<file path="src/rtl/trim_deadband.sv">
// Purpose : two-channel complementary gate-drive generator with a dead band
//           between the high-side (p) and low-side (n) drive of each channel.
// Latency : n falls one edge after in=1 is sampled, p rises DeadTime edges
//           later; p falls one edge after in=0 is sampled, n rises DeadTime
//           edges later.
// Backpressure: none. The outputs follow the inputs every cycle.
//
// Ports:
//   clock               single clock domain
//   reset               synchronous, active-high; forces both channels to the
//                       dead state and clears the kill latch
//   en                  hardware enable; low holds both channels dead
//   kill                fault kill request (used only with TRIM_DEADBAND_KILL_EN)
//   pwm1, pwm2          raw PWM inputs, already registered upstream in this domain
//   pwm1_p / pwm1_n     channel-1 high-side / low-side drive
//   pwm2_p / pwm2_n     channel-2 high-side / low-side drive
//   killed              kill latch status (constant 0 without the kill feature)
//
// Build option: define TRIM_DEADBAND_KILL_EN to build the kill latch.
// Without it the kill input is ignored and killed reads 0.

module trim_deadband #(
  parameter logic [7:0] DeadTime = 8'd4  // dead-band length in cycles, 1..255
) (
  input  logic clock,
  input  logic reset,
  input  logic en,
  input  logic kill,
  input  logic pwm1,
  input  logic pwm2,
  output logic pwm1_p,
  output logic pwm1_n,
  output logic pwm2_p,
  output logic pwm2_n,
  output logic killed
);

  // LOW: n driven. DR: dead band on the rising side.
  // HIGH: p driven. DF: dead band on the falling side.
  typedef enum logic [1:0] {
    ST_LOW  = 2'd0,
    ST_DR   = 2'd1,
    ST_HIGH = 2'd2,
    ST_DF   = 2'd3
  } state_e;

  // The counter starts at 0 on entry to a dead state. It reaches this value
  // on the DeadTime-th cycle in that state, so the exit happens exactly
  // DeadTime edges after entry.
  localparam logic [7:0] CntLast = DeadTime - 8'd1;

  // When hold is high, both channels are parked in DF with a cleared counter.
  // When hold drops, each channel has to wait out a full dead band before
  // it asserts any drive.
  logic hold;

`ifdef TRIM_DEADBAND_KILL_EN
  logic killed_q;
  logic killed_d;

  // kill wins over the clear condition. If kill and en=0 arrive together,
  // the latch stays set.
  always_comb begin
    killed_d = killed_q;
    if (kill) begin
      killed_d = 1'b1;
    end else if (!en) begin
      killed_d = 1'b0;
    end
  end

  always_ff @(posedge clock) begin
    if (reset) begin
      killed_q <= 1'b0;
    end else begin
      killed_q <= killed_d;
    end
  end

  // The kill input holds the channels directly. This makes the drives go
  // off on the same edge that sets the latch, not one cycle later.
  assign hold   = !en || kill || killed_q;
  assign killed = killed_q;
`else
  logic unused_kill;
  assign unused_kill = kill;
  assign hold        = !en;
  assign killed      = 1'b0;
`endif

  logic [1:0] pwm_in;
  logic [1:0] drv_p;
  logic [1:0] drv_n;

  assign pwm_in = {pwm2, pwm1};

  for (genvar ch = 0; ch < 2; ch++) begin : g_ch
    state_e     state_q;
    state_e     state_d;
    logic [7:0] cnt_q;
    logic [7:0] cnt_d;
    logic       p_q;
    logic       n_q;
    logic       in_w;

    assign in_w = pwm_in[ch];

    always_comb begin
      state_d = state_q;
      cnt_d   = cnt_q;
      if (hold) begin
        state_d = ST_DF;
        cnt_d   = 8'd0;
      end else begin
        case (state_q)
          ST_LOW: begin
            if (in_w) begin
              state_d = ST_DR;
              cnt_d   = 8'd0;
            end
          end
          ST_DR: begin
            // If the input drops during the rising dead band, the channel
            // turns straight into a falling dead band. This gives a glitch
            // a dead period only and never a p pulse.
            if (!in_w) begin
              state_d = ST_DF;
              cnt_d   = 8'd0;
            end else if (cnt_q == CntLast) begin
              state_d = ST_HIGH;
              cnt_d   = 8'd0;
            end else begin
              cnt_d = cnt_q + 8'd1;
            end
          end
          ST_HIGH: begin
            if (!in_w) begin
              state_d = ST_DF;
              cnt_d   = 8'd0;
            end
          end
          ST_DF: begin
            if (in_w) begin
              state_d = ST_DR;
              cnt_d   = 8'd0;
            end else if (cnt_q == CntLast) begin
              state_d = ST_LOW;
              cnt_d   = 8'd0;
            end else begin
              cnt_d = cnt_q + 8'd1;
            end
          end
          default: begin
            state_d = ST_DF;
            cnt_d   = 8'd0;
          end
        endcase
      end
    end

    // The drive flops are decoded from the next state. They change together
    // with state_q, so the pins come straight from flops. They can never
    // both be 1, because ST_HIGH and ST_LOW are distinct states.
    always_ff @(posedge clock) begin
      if (reset) begin
        state_q <= ST_DF;
        cnt_q   <= 8'd0;
        p_q     <= 1'b0;
        n_q     <= 1'b0;
      end else begin
        state_q <= state_d;
        cnt_q   <= cnt_d;
        p_q     <= (state_d == ST_HIGH);
        n_q     <= (state_d == ST_LOW);
      end
    end

    assign drv_p[ch] = p_q;
    assign drv_n[ch] = n_q;
  end

  assign pwm1_p = drv_p[0];
  assign pwm1_n = drv_n[0];
  assign pwm2_p = drv_p[1];
  assign pwm2_n = drv_n[1];

endmodule

</file>
<file path="config.mk">
export PLATFORM = ihp-sg13g2
export DESIGN_NAME = trim_deadband
export DESIGN_NICKNAME = d
export VERILOG_FILES = /design/src/rtl/trim_deadband.sv
export SDC_FILE = /design/constraint.sdc
export NUM_CORES = 1
export LEC_CHECK = 0
export BUFFER_PORTS_ARGS = -buffer_cell sg13g2_buf_4
export CORE_UTILIZATION = 55
export CTS_BUF_LIST = sg13g2_buf_8
export DETAILED_ROUTE_END_ITERATION = 7
export HOLD_SLACK_MARGIN = 0.12
export PLACE_DENSITY = 0.77
export SETUP_SLACK_MARGIN = 0.4
export SYNTH_ARGS = -nofsm -noshare
export SYNTH_HDL_FRONTEND = slang
export SYNTH_SLANG_ARGS = --single-unit
export TNS_END_PERCENT = 50
</file>
<file path="constraint.sdc">
create_clock -name clock -period 1.42 [get_ports clock]
set_input_delay 0.426 -clock clock [delete_from_list [all_inputs] [get_ports clock]]
set_output_delay 0.426 -clock clock [all_outputs]
set_load 0.05 [all_outputs]
</file>
Word-level counts from Yosys, hierarchy flattened

Cells that the tools add are included.

$add $sub $neg: 2
Equality and inequality tests: 14
Multiplexer cells: 28
Bitwise logic cells: 1
Reduce and logical (&&, ||, !) cells: 7

Operator list:

| operator              | number |
|---|---|
| $mux W8               | 10 |
| $pmux W8 S4           | 2 |
| $mux W2               | 14 |
| $add A8 B1 Y8 const B | 2 |
| $eq A8 B2 Y1 const B  | 2 |
| $pmux W2 S4           | 2 |
| $eq A2 B2 Y1 const B  | 6 |
| $logic_not A2 Y1      | 4 |
| $ne A2 B2 Y1 const B  | 4 |
| $eq A2 B1 Y1 const B  | 2 |
| $reduce_and A2 Y1     | 2 |
| $reduce_or A2 Y1      | 1 |
| $not A1 Y1            | 1 |

Register bits: 24
Input port bits: 6
Output and inout bits: 5
Word-level logic and storage cells: 60

Longest topological paths before layout

Gate-level depths: netlist of the first run.

Word-level depth: 6
Depth in mapped cells: 5

Least setup slack after synthesis of the first run

No wires, ideal clock.

Path kind: input port to flip-flop
Start: in pwm1
End: reg g_ch[0].cnt_q[2]
Library setup time: 0.126 ns
Arrival: 1.023 ns
Required time: 1.294 ns
Path slack: 0.271 ns
Stages on the path: 5
Cells stage by stage: xor2_1 > buf_4 > nand2_2 > or4_1 > a21oi_1

Cells in the longest elaborated chain, start to end: 2
Elaborated cells between the ends (all ways): 6
Those cells by class: eq/ne: 2; mux: 3; reduce/logical: 1

RTL lines:

| item                                             | line | text |
|---|---|---|
| start: declaration                               | 29   | `input logic pwm1,` |
| $mux W8 (tied with other cells)                  | 143  | `if (in_w) begin` |
| $pmux W8 S4 or $reduce_and A2 Y1 (tied branches) | n/a  |  |
| end signal: assignment                           | 172  | `cnt_q <= cnt_d;` |
| end: declaration                                 | 100  | `logic [7:0] cnt_q;` |

Parallel ways exist; a longest one is shown, timed or not.
A chain may end at the register's enable or synchronous reset.

Final worst setup path of the first run

Start: in pwm2
End: reg g_ch[1].cnt_q[5]

Cells in the longest elaborated chain, start to end: 2
Elaborated cells between the ends (all ways): 6
Those cells by class: eq/ne: 2; mux: 3; reduce/logical: 1

RTL lines:

| item                                             | line | text |
|---|---|---|
| start: declaration                               | 30   | `input logic pwm2,` |
| $mux W8 (tied with other cells)                  | 143  |  |
| $pmux W8 S4 or $reduce_and A2 Y1 (tied branches) | n/a  |  |
| end signal: assignment                           | 172  |  |
| end: declaration                                 | 100  |  |

Parallel ways exist; a longest one is shown, timed or not.

==> impl_results.rst, run 1 <==
.. list-table::
   :header-rows: 1

   * - Metric
     - Value
   * - Final setup violating endpoints
     - 0
   * - Power, Total
     - 0.00145 W
   * - Metal2 Track Usage GR
     - 17.1%
   * - DRC errors left
     - 0
   * - P_leak
     - 86.7 nW
   * - Routed wire length
     - 4.89 mm
   * - Netlist Area Pre-Place
     - 2580 um2
   * - Status
     - complete, no violations
   * - Peak-usage layer in the global routing report
     - Metal2
   * - TritonCTS buffer count
     - 5
   * - Data required time of the worst path
     - 1.45 ns
   * - Share of power burned in combinational logic
     - 7.5%
   * - Area leader, netlist
     - sg13g2_dfrbpq_1
   * - Final Net Count
     - 232
   * - Skew-Pair Late Insertion Delay
     - 0.14 ns
   * - Via-per-instance ratio
     - 6.23
   * - Share of the yosys chip area belonging to registers
     - 45.6%
   * - Total Neg Setup Slack
     - 0 ns
   * - Antenna diode instance count
     - 0
   * - Std cell rows
     - 17
   * - CTS tree
     - done
   * - Via count of the first global-routing pass
     - 1274
   * - Number of tap instances
     - 0
   * - Max-fanout violation count
     - 0
   * - Final min period
     - 1.08 ns
   * - Initial antenna violation count
     - 0
   * - Remaining global-route overflow
     - 0
   * - Part of the total power dissipated in the clock network
     - 29.4%
   * - Aggregate global-route resource usage
     - 6.34%
   * - Cell at the root of the clock tree
     - sg13g2_buf_8
   * - Number of top-level pins
     - 11
   * - Wire length of the first global-routing pass
     - 7.62 mm
   * - Cell count after placement
     - 195
   * - Synth Flop Type
     - sg13g2_dfrbpq_1
   * - Post-layout instance area
     - 3300 um2
   * - Number of unique standard cell types used by synthesis
     - 33
   * - Arr. time, crit path
     - 1.11 ns
   * - Cell types with the largest area share after synthesis
     - sg13g2_dfrbpq_1 (46%), sg13g2_a21oi_1 (5.6%), sg13g2_nand3_1 (4.6%)
   * - Internal power of the cells
     - 0.00122 W
   * - Cell count after synthesis
     - 161
   * - Placement-stage cell area
     - 2890 um2
   * - Syn avg cell area
     - 16.0 um2
   * - Overall via count from detail_route
     - 1395
   * - Sink count of the clock tree
     - 24
   * - Final std cells w/o fill
     - 224
   * - Maximum operating frequency
     - 0.925 GHz
   * - Number of routed nets with antenna violations
     - 0
   * - Wire length per cell
     - 21.8 um
   * - Areal power density over the cells
     - 438 nW/um2
   * - Initial Util
     - 58.9%
   * - Placeable core region
     - 4380 um2
   * - Die extent in x
     - 103 um
   * - Number of detailed-route iterations in the first pass
     - 4
   * - Kind of start point of the critical path
     - input pin
   * - Die outline height
     - 103 um
   * - Path class of the lowest-slack min-delay path
     - register to register
   * - Share of final-layout standard cells stronger than drive strength 1
     - 17.0%
   * - Top fanout value on the critical path
     - 5
   * - Setup repair after global routing missed its margin
     - yes
   * - H-Tree Level Count
     - 2
   * - Weighted congestion reported at the end of routability-driven placement
     - 0.450
   * - Pin count of the biggest net entering global routing
     - 9
   * - Yosys warning total
     - 1
   * - Hpwl dp
     - 3.23 mm
   * - Die Outline Area
     - 10700 um2
   * - Initial DRC count
     - 90
   * - Max-Cap Viols
     - 0
   * - Total count of hold-check failures in the final report
     - 0
   * - Max-slew violation total from the final report
     - 0
   * - Maximum ir drop on the vdd rail
     - 7.46 mV
   * - Kind of end point of the critical path
     - register
   * - Max Buffers Root-to-Sink
     - 2
   * - Buffers on Ports
     - 8
   * - Share of total power in sequential cells
     - 63.1%
   * - Final Core Density
     - 75.3%
   * - Normalized max-slew margin
     - 91.5%
   * - Switching power
     - 0.000225 W
   * - Switching share of power
     - 15.6%
   * - Clock tree skew after final layout
     - 0.00201 ns
   * - Crit Path Class
     - input pin to register
   * - Layout Area Growth over Synthesis
     - 27.9%
   * - Worst-path clk slew
     - 0.03 ns
   * - Fraction of post-synthesis cell area in the top cell type by area
     - 45.6%
   * - Total of flip-flops plus latches after synthesis
     - 24
   * - Portion of the clock cycle consumed by the worst path in the final layout
     - 76.1%
   * - Measured slew at the worst slew-check pin
     - 0.214 ns
   * - Global-route Metal3 utilization
     - 9.26%
   * - Metal4 global-route usage
     - 0.0455%
-- flip-flops by register name, indices dropped and copies added (netlist names) --
register,flops
g_ch.state_q,4
pwm2_n,1
pwm1_p,1
pwm2_p,1
pwm1_n,1
g_ch.cnt_q,16
-- synthesized netlist by cell type (3+ instances only) --
cell type        count
sg13g2_or4_1         5
sg13g2_dfrbpq_1     24
sg13g2_nand3b_1      6
sg13g2_nor2_1        8
sg13g2_nand3_1      13
sg13g2_nand2b_1      3
sg13g2_nor3_1       10
sg13g2_and3_1        4
sg13g2_o21ai_1      11
sg13g2_inv_1         5
sg13g2_and2_1        6
sg13g2_mux2_1        6
sg13g2_nand4_1       5
sg13g2_a21oi_1      16
sg13g2_nand2_1      10
sg13g2_buf_1         4
-- per-layer routing --
layer	wire length, um	vias up	share of wire [%]
Metal5	0	-	0
Metal4	391	0	8.0
Metal3	1980	79	40
Metal2	2520	605	52
Metal1	-	711	-
-- power by group through the flow --
stage | sequential (W) | combinational, W | clock, W
6_report | 0.000913 | 0.000108 | 0.000424
5_1_grt | 0.000913 | 0.000118 | 0.000464
4_1_cts | 0.000912 | 0.000100 | 0.000432
3_5_place_dp | 0.000920 | 0.0000768 | 0
3_3_place_gp | 0.000920 | 0.0000736 | 0
2_1_floorplan | 0.000919 | 0.0000530 | 0
-- path summary, 6_finish.rpt --
path,cells past startpoint,slack [ns],endpoint,startpoint
worst max register to register,4,0.36,g_ch[1].state_q[1],g_ch[1].cnt_q[7]
worst max-delay path,6,0.34,g_ch[1].cnt_q[5],pwm2
worst min register to register,2,0.34,g_ch[1].cnt_q[4],g_ch[1].cnt_q[4]
worst min-delay path,2,0.34,g_ch[1].cnt_q[4],g_ch[1].cnt_q[4]
-- layout by cell type, fill, tap and decap left out, drive strengths merged, types with 6 or more instances in the layout --
master / count
nor2: 9
buf: 47
nor3: 11
mux2: 6
and2: 6
nand3: 13
dfrbpq: 24
nand2: 11
nand3b: 6
tiehi: 24
o21ai: 11
a21oi: 16
-- cell type report --
cell class / count / area, um2
tie cells: 25 / 181
fillers: 196 / 1080
multi-input cells: 123 / 1320
repair buffers: 42 / 468
clock buffers: 5 / 118
inverters: 5 / 29.0
flip-flops and latches: 24 / 1180
-- through the flow --
| step | hold slack, ns | setup slack (ns) |
|---|---|---|
| after floorplan | 0.284 | 0.294 |
| after CTS | 0.324 | 0.340 |
| after detailed placement | 0.314 | 0.0674 |
| after global placement | 0.310 | 0.119 |
| final | 0.338 | 0.339 |
| after global routing | 0.355 | 0.264 |
-- critical path: stages --
cell and delay, ns:
sg13g2_buf_16 0.05, sg13g2_xor2_1 0.16, sg13g2_nand3_1 0.10, sg13g2_buf_2 0.12, sg13g2_o21ai_1 0.12, sg13g2_a21o_1 0.13
-- repair_timing --
action                     4_1_cts  5_1_grt
cloned                           0        0
hold buffers                     0        0
gates resized for setup         12        7
setup buffers                   15        9
pin swaps                       11       13
setup endpoints to repair       20       21
-- kinds of logic after synthesis --
logic type,count (synthesis),share of synthesized area [%]
multiplexers,6,4.22
AND/OR/NAND/NOR,83,32.9
XOR/XNOR,4,2.25
buffers and inverters,12,3.45
AO/OA/AOI/OAI,30,11.0
flip-flops,24,45.6
other,2,0.563
(Power assumes the default switching activity.)
==> inputs of run 2 (changes only) <==
--- a/config.mk
+++ b/config.mk
@@ -5,6 +5,7 @@
 export SDC_FILE = /design/constraint.sdc
 export NUM_CORES = 1
 export LEC_CHECK = 0
+export ABC_AREA = 1
 export BUFFER_PORTS_ARGS = -buffer_cell sg13g2_buf_4
 export CORE_UTILIZATION = 55
 export CTS_BUF_LIST = sg13g2_buf_8
==> constraint.sdc (replaced) <==
create_clock -name clock -period 1.1 [get_ports clock]
set_input_delay 0.33 -clock clock [delete_from_list [all_inputs] [get_ports clock]]
set_output_delay 0.33 -clock clock [all_outputs]
set_load 0.05 [all_outputs]
==> impl_results.rst, run 2 <==
.. list-table::
   :header-rows: 1

   * - Metric
     - Value
   * - Std cell rows
     - 16 (-1)
   * - Total count of hold-check failures in the final report
     - 0 (unchanged)
   * - Start point of the critical path
     - pwm2
   * - Pin count of the biggest net entering global routing
     - 9 (unchanged)
   * - Number of unique standard cell types used by synthesis
     - 24 (-27%)
   * - Data required time of the worst path
     - 1.12 ns (-0.33 ns)
   * - Crit Path Class
     - input pin to register
   * - Sink count of the clock tree
     - 24 (unchanged)
   * - Hpwl dp
     - 2.65 mm (-18%)
   * - Wire length per cell
     - 19.4 um (-11%)
   * - Status
     - complete, no violations
   * - Fillers
     - 150 (-23%)
   * - Combined area of the multi-input logic cells
     - 1070 um2 (-19%)
   * - DP Worst Slack
     - -0.00279 ns (-0.0702 ns)
   * - Area leader, netlist
     - sg13g2_dfrbpq_1
   * - Cell at the root of the clock tree
     - sg13g2_buf_8
   * - Power, Total
     - 0.00184 W (+27%)
   * - Register with the most flip-flops
     - g_ch.cnt_q
   * - Setup repair after global routing missed its margin
     - yes
   * - Die Outline Area
     - 10000 um2 (-6.4%)
   * - Syn avg cell area
     - 14.7 um2 (-8.5%)
   * - Kind of end point of the critical path
     - register
   * - P_leak
     - 71.4 nW (-18%)
   * - Post-layout instance area
     - 3160 um2 (-4.3%)
   * - Placeable core region
     - 3920 um2 (-11%)
   * - Number of routed nets with antenna violations
     - 0 (unchanged)
   * - Overall via count from detail_route
     - 1254 (-10%)
   * - Number of top-level pins
     - 11 (unchanged)
   * - Areal power density over the cells
     - 584 nW/um2 (+33%)
   * - Netlist Area Pre-Place
     - 2330 um2 (-9.6%)
   * - Skew-Pair Late Insertion Delay
     - 0.14 ns (about the same)
   * - Final Net Count
     - 237 (+2.2%)
   * - Placement-stage cell area
     - 2650 um2 (-8.2%)
   * - Clock tree skew after final layout
     - 0.00249 ns (+0.000478 ns)
   * - Normalized max-slew margin
     - 92.4% (+0.90 points)
   * - Wire length of the first global-routing pass
     - 6.82 mm (-10%)
   * - Worst reg2reg setup slack
     - 0.14 ns (-0.22 ns)
   * - Path class of the lowest-slack min-delay path
     - register to register
   * - Initial antenna violation count
     - 0 (unchanged)
   * - CTS tree
     - done
   * - Antenna diode instance count
     - 0 (unchanged)
   * - Portion of the clock cycle consumed by the worst path in the final layout
     - 89.3%
   * - Kind of start point of the critical path
     - input pin
   * - Leading cell types by count after synthesis
     - sg13g2_nand2_1 (33), sg13g2_dfrbpq_1 (24), sg13g2_inv_1 (19)
   * - Hold wc startpoint
     - g_ch[1].cnt_q[2]
   * - Hold-fix buffers at CTS
     - 0 (unchanged)
   * - Fraction of post-synthesis cell area in the top cell type by area
     - 50.5% (+4.9 points)
   * - Max-slew violation total from the final report
     - 0 (unchanged)
   * - Aggregate global-route resource usage
     - 6.34% (about the same)
   * - Cell types with the largest area share after synthesis
     - sg13g2_dfrbpq_1 (50%), sg13g2_nand2_1 (10%), sg13g2_nor2_1 (5.0%)
   * - Remaining global-route overflow
     - 0 (unchanged)
   * - Share of the yosys chip area belonging to registers
     - 50.5% (+4.9 points)
   * - Via-per-instance ratio
     - 5.48 (-12%)
   * - Max Buffers Root-to-Sink
     - 2 (unchanged)
   * - Die extent in x
     - 100 um (-3.3%)
   * - Die outline height
     - 100 um (-3.3%)
   * - Maximum operating frequency
     - 1.02 GHz
   * - Measured slew at the worst slew-check pin
     - 0.192 ns (-0.0225 ns)
   * - Worst Setup Slack, final
     - 0.117 ns (-0.221 ns)
   * - Layout Area Growth over Synthesis
     - 35.4%
   * - Total of flip-flops plus latches after synthesis
     - 24 (unchanged)
   * - Via count of the first global-routing pass
     - 1173 (-7.9%)
   * - Top-count cell post-synth
     - sg13g2_nand2_1
   * - Synth Flop Type
     - sg13g2_dfrbpq_1
   * - Commonest non-fill, non-tap cell in the layout
     - sg13g2_buf_1
   * - DRC errors left
     - 0 (unchanged)
   * - Initial DRC count
     - 106 (+18%)
   * - Yosys warning total
     - 1 (unchanged)
   * - Final std cells w/o fill
     - 229 (+2.2%)
   * - Number of tap instances
     - 0 (unchanged)
   * - Largest registers ranked by flip-flop count
     - g_ch.cnt_q x16, g_ch.state_q x4
   * - H-Tree Level Count
     - 2 (unchanged)
   * - Flip-flop and latch area
     - 1200 um2 (+1.2%)
   * - Flip-flop count of the largest register, all copies and words added
     - 16 (unchanged)
   * - Top library cells by usage in the layout, fill and taps aside
     - sg13g2_buf_1 (28), sg13g2_nand2_1 (24), sg13g2_tiehi (24)
   * - Top fanout value on the critical path
     - 5 (unchanged)
   * - Max-fanout violation count
     - 0 (unchanged)
   * - Max-Cap Viols
     - 0 (unchanged)
   * - Buffers on Ports
     - 8 (unchanged)
   * - Maximum ir drop on the vdd rail
     - 4.79 mV (-36%)
   * - Routed wire length
     - 4.45 mm (-8.9%)
   * - Weighted congestion reported at the end of routability-driven placement
     - 0.471 (+4.7%)
   * - Final min period
     - 0.983 ns
   * - Share of final-layout standard cells stronger than drive strength 1
     - 32.3% (+15 points)
   * - Cell count after synthesis
     - 159 (-1.2%)
   * - Worst-path clk slew
     - 0.03 ns (about the same)
   * - Final setup violating endpoints
     - 0 (unchanged)
   * - Number of detailed-route iterations in the first pass
     - 4 (unchanged)
   * - Final Core Density
     - 80.5% (+5.2 points)
   * - Cell count after placement
     - 195 (unchanged)
   * - Initial Util
     - 59.4% (+0.58 points)
   * - Startpoint of the worst register-to-register path
     - g_ch[1].cnt_q[6]
   * - Arr. time, crit path
     - 1.00 ns (-0.11 ns)
   * - TritonCTS buffer count
     - 5 (unchanged)
-- run 2: worst paths after layout --
path,endpoint,cells after the start
setup / recovery,pwm2_n,7
hold / removal,g_ch[1].cnt_q[2],2
setup reg to reg,pwm2_p,8
hold reg to reg,g_ch[1].cnt_q[2],2
-- run 2: critical path, cell delays in order --
cell and delay [ns]:
sg13g2_buf_16 0.06, sg13g2_xnor2_1 0.11, sg13g2_nor2_2 0.14, sg13g2_buf_2 0.12
sg13g2_a21oi_2 0.05, sg13g2_nand2b_2 0.13, sg13g2_a21oi_2 0.06
-- run 2: per-layer routing --
metal	track usage [%]	routed length [um]	up-vias	part of all wire, %
Metal1	-	-	650	-
Metal5	0	2	-	0.045
Metal2	16.2	2290	537	51
Metal4	0.548	416	2	9.3
Metal3	9.53	1750	65	39
-- run 2: where the power goes --
part           switching (W)  internal (W)  total [W]
Clock               0.000207      0.000335   0.000542
Sequential        0.00000406       0.00118    0.00118
Combinational      0.0000662     0.0000537   0.000120
-- run 2: timing repair --
| action | in CTS | in global routing |
|---|---|---|
| setup buffers | 22 | 7 |
| pin swaps | 16 | 15 |
| endpoints found under the setup margin | 28 | 28 |
| endpoints found under the hold margin | 0 | 0 |
| resized for setup | 30 | 13 |
| cloned | 0 | 0 |
-- run 2: kinds of logic (layout without fill, tap and decap cells) --
group / after synthesis / count (layout) / synth area share, %
other cells: 2 / 25 / 0.623
simple gates: 80 / 80 / 29.7
xor+xnor: 2 / 2 / 1.25
buf+inv: 24 / 71 / 6.15
compound gates: 27 / 27 / 11.8
flops: 24 / 24 / 50.5
-- run 2: area by class of cell --
cell class,count,area share [%]
inverters,21,4.03
flip-flops and latches,24,37.9
repair buffers,45,14.7
clock buffers,5,3.74
tie cells,25,5.75
multi-input cells,109,33.9
-- run 2: per-stage QoR --
stage / hold WS (ns) / TNS [ns]
6_report: 0.327 / 0
5_1_grt: 0.342 / 0
4_1_cts: 0.322 / 0
3_5_place_dp: 0.313 / -0.00279
3_3_place_gp: 0.302 / 0
2_1_floorplan: 0.287 / 0
==> inputs of run 3 (changes only) <==
==> constraint.sdc (replaced) <==
create_clock -name clock -period 1.1 [get_ports clock]
set_input_delay 0 -clock clock [delete_from_list [all_inputs] [get_ports clock]]
set_output_delay 0 -clock clock [all_outputs]
set_load 0.05 [all_outputs]
==> impl_results.rst, run 3 (synthesis results as in run 2) <==
.. list-table::
   :header-rows: 1

   * - Metric
     - Value
   * - Total Neg Setup Slack
     - 0 ns (unchanged)
   * - Overall via count from detail_route
     - 1308 (+4.3%)
   * - Max-fanout violation count
     - 0 (unchanged)
   * - Share of power burned in combinational logic
     - 5.9% (-0.6 points)
   * - Final std cells w/o fill
     - 238 (+3.9%)
   * - P_leak
     - 68.9 nW (-3.4%)
   * - Switching power
     - 0.000295 W (+6.3%)
   * - Arr. time, crit path
     - 1.00 ns (about the same)
   * - Max Buffers Root-to-Sink
     - 2 (unchanged)
   * - Aggregate global-route resource usage
     - 6.78% (+0.44 points)
   * - Wire length of the first global-routing pass
     - 7.23 mm (+6.0%)
   * - Share of final-layout standard cells stronger than drive strength 1
     - 31.1% (-1.2 points)
   * - Kind of end point of the critical path
     - register
   * - Skew-Pair Late Insertion Delay
     - 0.14 ns (about the same)
   * - Largest registers ranked by flip-flop count
     - g_ch.cnt_q x16, g_ch.state_q x4
   * - Max-Cap Viols
     - 0 (unchanged)
   * - Cell count after placement
     - 192 (-1.5%)
   * - H-Tree Level Count
     - 2 (unchanged)
   * - Path class of the lowest-slack min-delay path
     - input pin to register
   * - Switching share of power
     - 15.9% (+0.80 points)
   * - Die extent in x
     - 100 um (unchanged)
   * - Initial antenna violation count
     - 0 (unchanged)
   * - Portion of the clock cycle consumed by the worst path in the final layout
     - 88.2% (-1.1 points)
   * - Pin count of the biggest net entering global routing
     - 9 (unchanged)
   * - Flip-flop count of the largest register, all copies and words added
     - 16 (unchanged)
   * - TritonCTS buffer count
     - 5 (unchanged)
   * - Routed wire length
     - 4.48 mm (+0.61%)
   * - Status
     - complete, no violations
   * - Weighted congestion reported at the end of routability-driven placement
     - 0.450 (-4.4%)
   * - Number of top-level pins
     - 11 (unchanged)
   * - DRC errors left
     - 0 (unchanged)
   * - Placeable core region
     - 3920 um2 (unchanged)
   * - Remaining global-route overflow
     - 0 (unchanged)
   * - Worst-path clk slew
     - 0.03 ns (about the same)
   * - Areal power density over the cells
     - 587 nW/um2 (+0.52%)
   * - Top library cells by usage in the layout, fill and taps aside
     - sg13g2_buf_1 (38), sg13g2_nand2_1 (24), sg13g2_tiehi (24)
   * - Total count of hold-check failures in the final report
     - 0 (unchanged)
   * - Maximum operating frequency
     - 1.03 GHz (+1.2%)
   * - Via-per-instance ratio
     - 5.50 (+0.36%)
   * - Commonest non-fill, non-tap cell in the layout
     - sg13g2_buf_1
   * - Initial Util
     - 59.4% (unchanged)
   * - Wire length per cell
     - 18.8 um (-3.2%)
   * - Number of tap instances
     - 0 (unchanged)
   * - Part of the total power dissipated in the clock network
     - 30.6% (+1.2 points)
   * - Measured slew at the worst slew-check pin
     - 0.180 ns (-0.0121 ns)
   * - Std cell rows
     - 16 (unchanged)
   * - Final min period
     - 0.970 ns (-0.0121 ns)
   * - Clock tree skew after final layout
     - 0.00269 ns (+0.000207 ns)
   * - Placement-stage cell area
     - 2660 um2 (+0.21%)
   * - Antenna diode instance count
     - 0 (unchanged)
   * - Final Net Count
     - 243 (+2.5%)
   * - Slowest stage cell on the critical path
     - sg13g2_dfrbpq_2
   * - Normalized max-slew margin
     - 92.8% (+0.48 points)
   * - Data required time of the worst path
     - 1.13 ns (about the same)
   * - Cell at the root of the clock tree
     - sg13g2_buf_8
   * - Internal power of the cells
     - 0.00156 W (about the same)
   * - Maximum ir drop on the vdd rail
     - 8.77 mV (+83%)
   * - Fillers
     - 149 (-0.67%)
   * - CTS tree
     - done
   * - Top fanout value on the critical path
     - 5 (unchanged)
   * - Die outline height
     - 100 um (unchanged)
   * - Setup repair after global routing missed its margin
     - yes
   * - Register with the most flip-flops
     - g_ch.cnt_q
   * - Share of total power in sequential cells
     - 63.5% (-0.5 points)
   * - Kind of start point of the critical path
     - register
   * - Final setup violating endpoints
     - 0 (unchanged)
   * - Via count of the first global-routing pass
     - 1200 (+2.3%)
   * - Sink count of the clock tree
     - 24 (unchanged)
   * - Number of routed nets with antenna violations
     - 0 (unchanged)
   * - Die Outline Area
     - 10000 um2 (unchanged)
   * - Layout Area Growth over Synthesis
     - 36.0%
   * - Initial DRC count
     - 58 (-45%)
   * - Number of detailed-route iterations in the first pass
     - 4 (unchanged)
   * - Crit Path Class
     - register to register
   * - Max-slew violation total from the final report
     - 0 (unchanged)
   * - Delay contributed by the slowest stage of the critical path
     - 0.21 ns (+0.07 ns)
   * - Critical-path cell list
     - nand2_2, buf_2, nor3_2, nand4_1, nand2_1, nand2_2, nor2_2, nor2_2
   * - Hpwl dp
     - 2.60 mm (-1.8%)
   * - Power, Total
     - 0.00186 W (+0.93%)
   * - Buffers on Ports
     - 8 (unchanged)
   * - Post-layout instance area
     - 3170 um2 (+0.40%)
[run 3: routing by layer]
metal	routed length (um)	up-vias	GRT usage, %	share of wire, %
Metal1	-	666	-	-
Metal2	2400	576	18.9	54
Metal3	1740	66	9.16	39
Metal4	335	0	0.398	7.5
Metal5	0	-	0	0
[run 3: final cells by class]
cell class                      instances  area (um2)  share of cell area, %
Timing Repair Buffer                   51         452                   14.3
Multi-Input combinational cell        109        1070                   33.7
Sequential cell                        24        1200                   37.9
Clock inverter                          3        16.3                  0.515
Tie cell                               25         181                   5.73
Clock buffer                            5         118                   3.72
Inverter                               21         132                   4.18
[run 3: critical path: cells and delay by family, from the launching register on]
| family | cells | cell delay [ns] |
|---|---|---|
| buffers and inverters | 1 | 0.10 |
| flip-flops | 1 | 0.21 |
| AND/OR/NAND/NOR | 7 | 0.55 |
[run 3: through the flow]
stage / util [%] / worst slack, ns / hold WS, ns
floorplan: - / 0.261 / 0.146
finish: 80.8 / 0.130 / 0.108
CTS: 78.4 / 0.192 / 0.0857
global route: 80.8 / 0.0543 / 0.114
detailed placement: 67.8 / 0.156 / 0.231
global placement: 67.8 / 0.178 / 0.232
[run 3: worst paths after layout]
path	startpoint	endpoint	slack (ns)	cells past startpoint
setup / recovery	g_ch[1].cnt_q[0]	g_ch[1].cnt_q[7]	0.13	8
hold / removal	reset	g_ch[0].cnt_q[0]	0.11	4
hold reg to reg	g_ch[1].cnt_q[0]	g_ch[1].cnt_q[0]	0.32	1
setup reg to reg	g_ch[1].cnt_q[0]	g_ch[1].cnt_q[7]	0.13	8
[run 3: power groups by stage]
stage / logic, W / clock network (W) / registers, W
6_report: 0.000109 / 0.000569 / 0.00118
5_1_grt: 0.000119 / 0.000615 / 0.00118
4_1_cts: 0.0000965 / 0.000582 / 0.00118
3_5_place_dp: 0.0000783 / 0 / 0.00119
3_3_place_gp: 0.0000752 / 0 / 0.00119
2_1_floorplan: 0.0000570 / 0 / 0.00119
[run 3: repair_timing]
| item | CTS | global route |
|---|---|---|
| pin swaps | 22 | 9 |
| resized for setup | 18 | 11 |
| setup endpoints to repair | 24 | 24 |
| setup buffers | 30 | 8 |
| hold endpoints to repair | 3 | 2 |
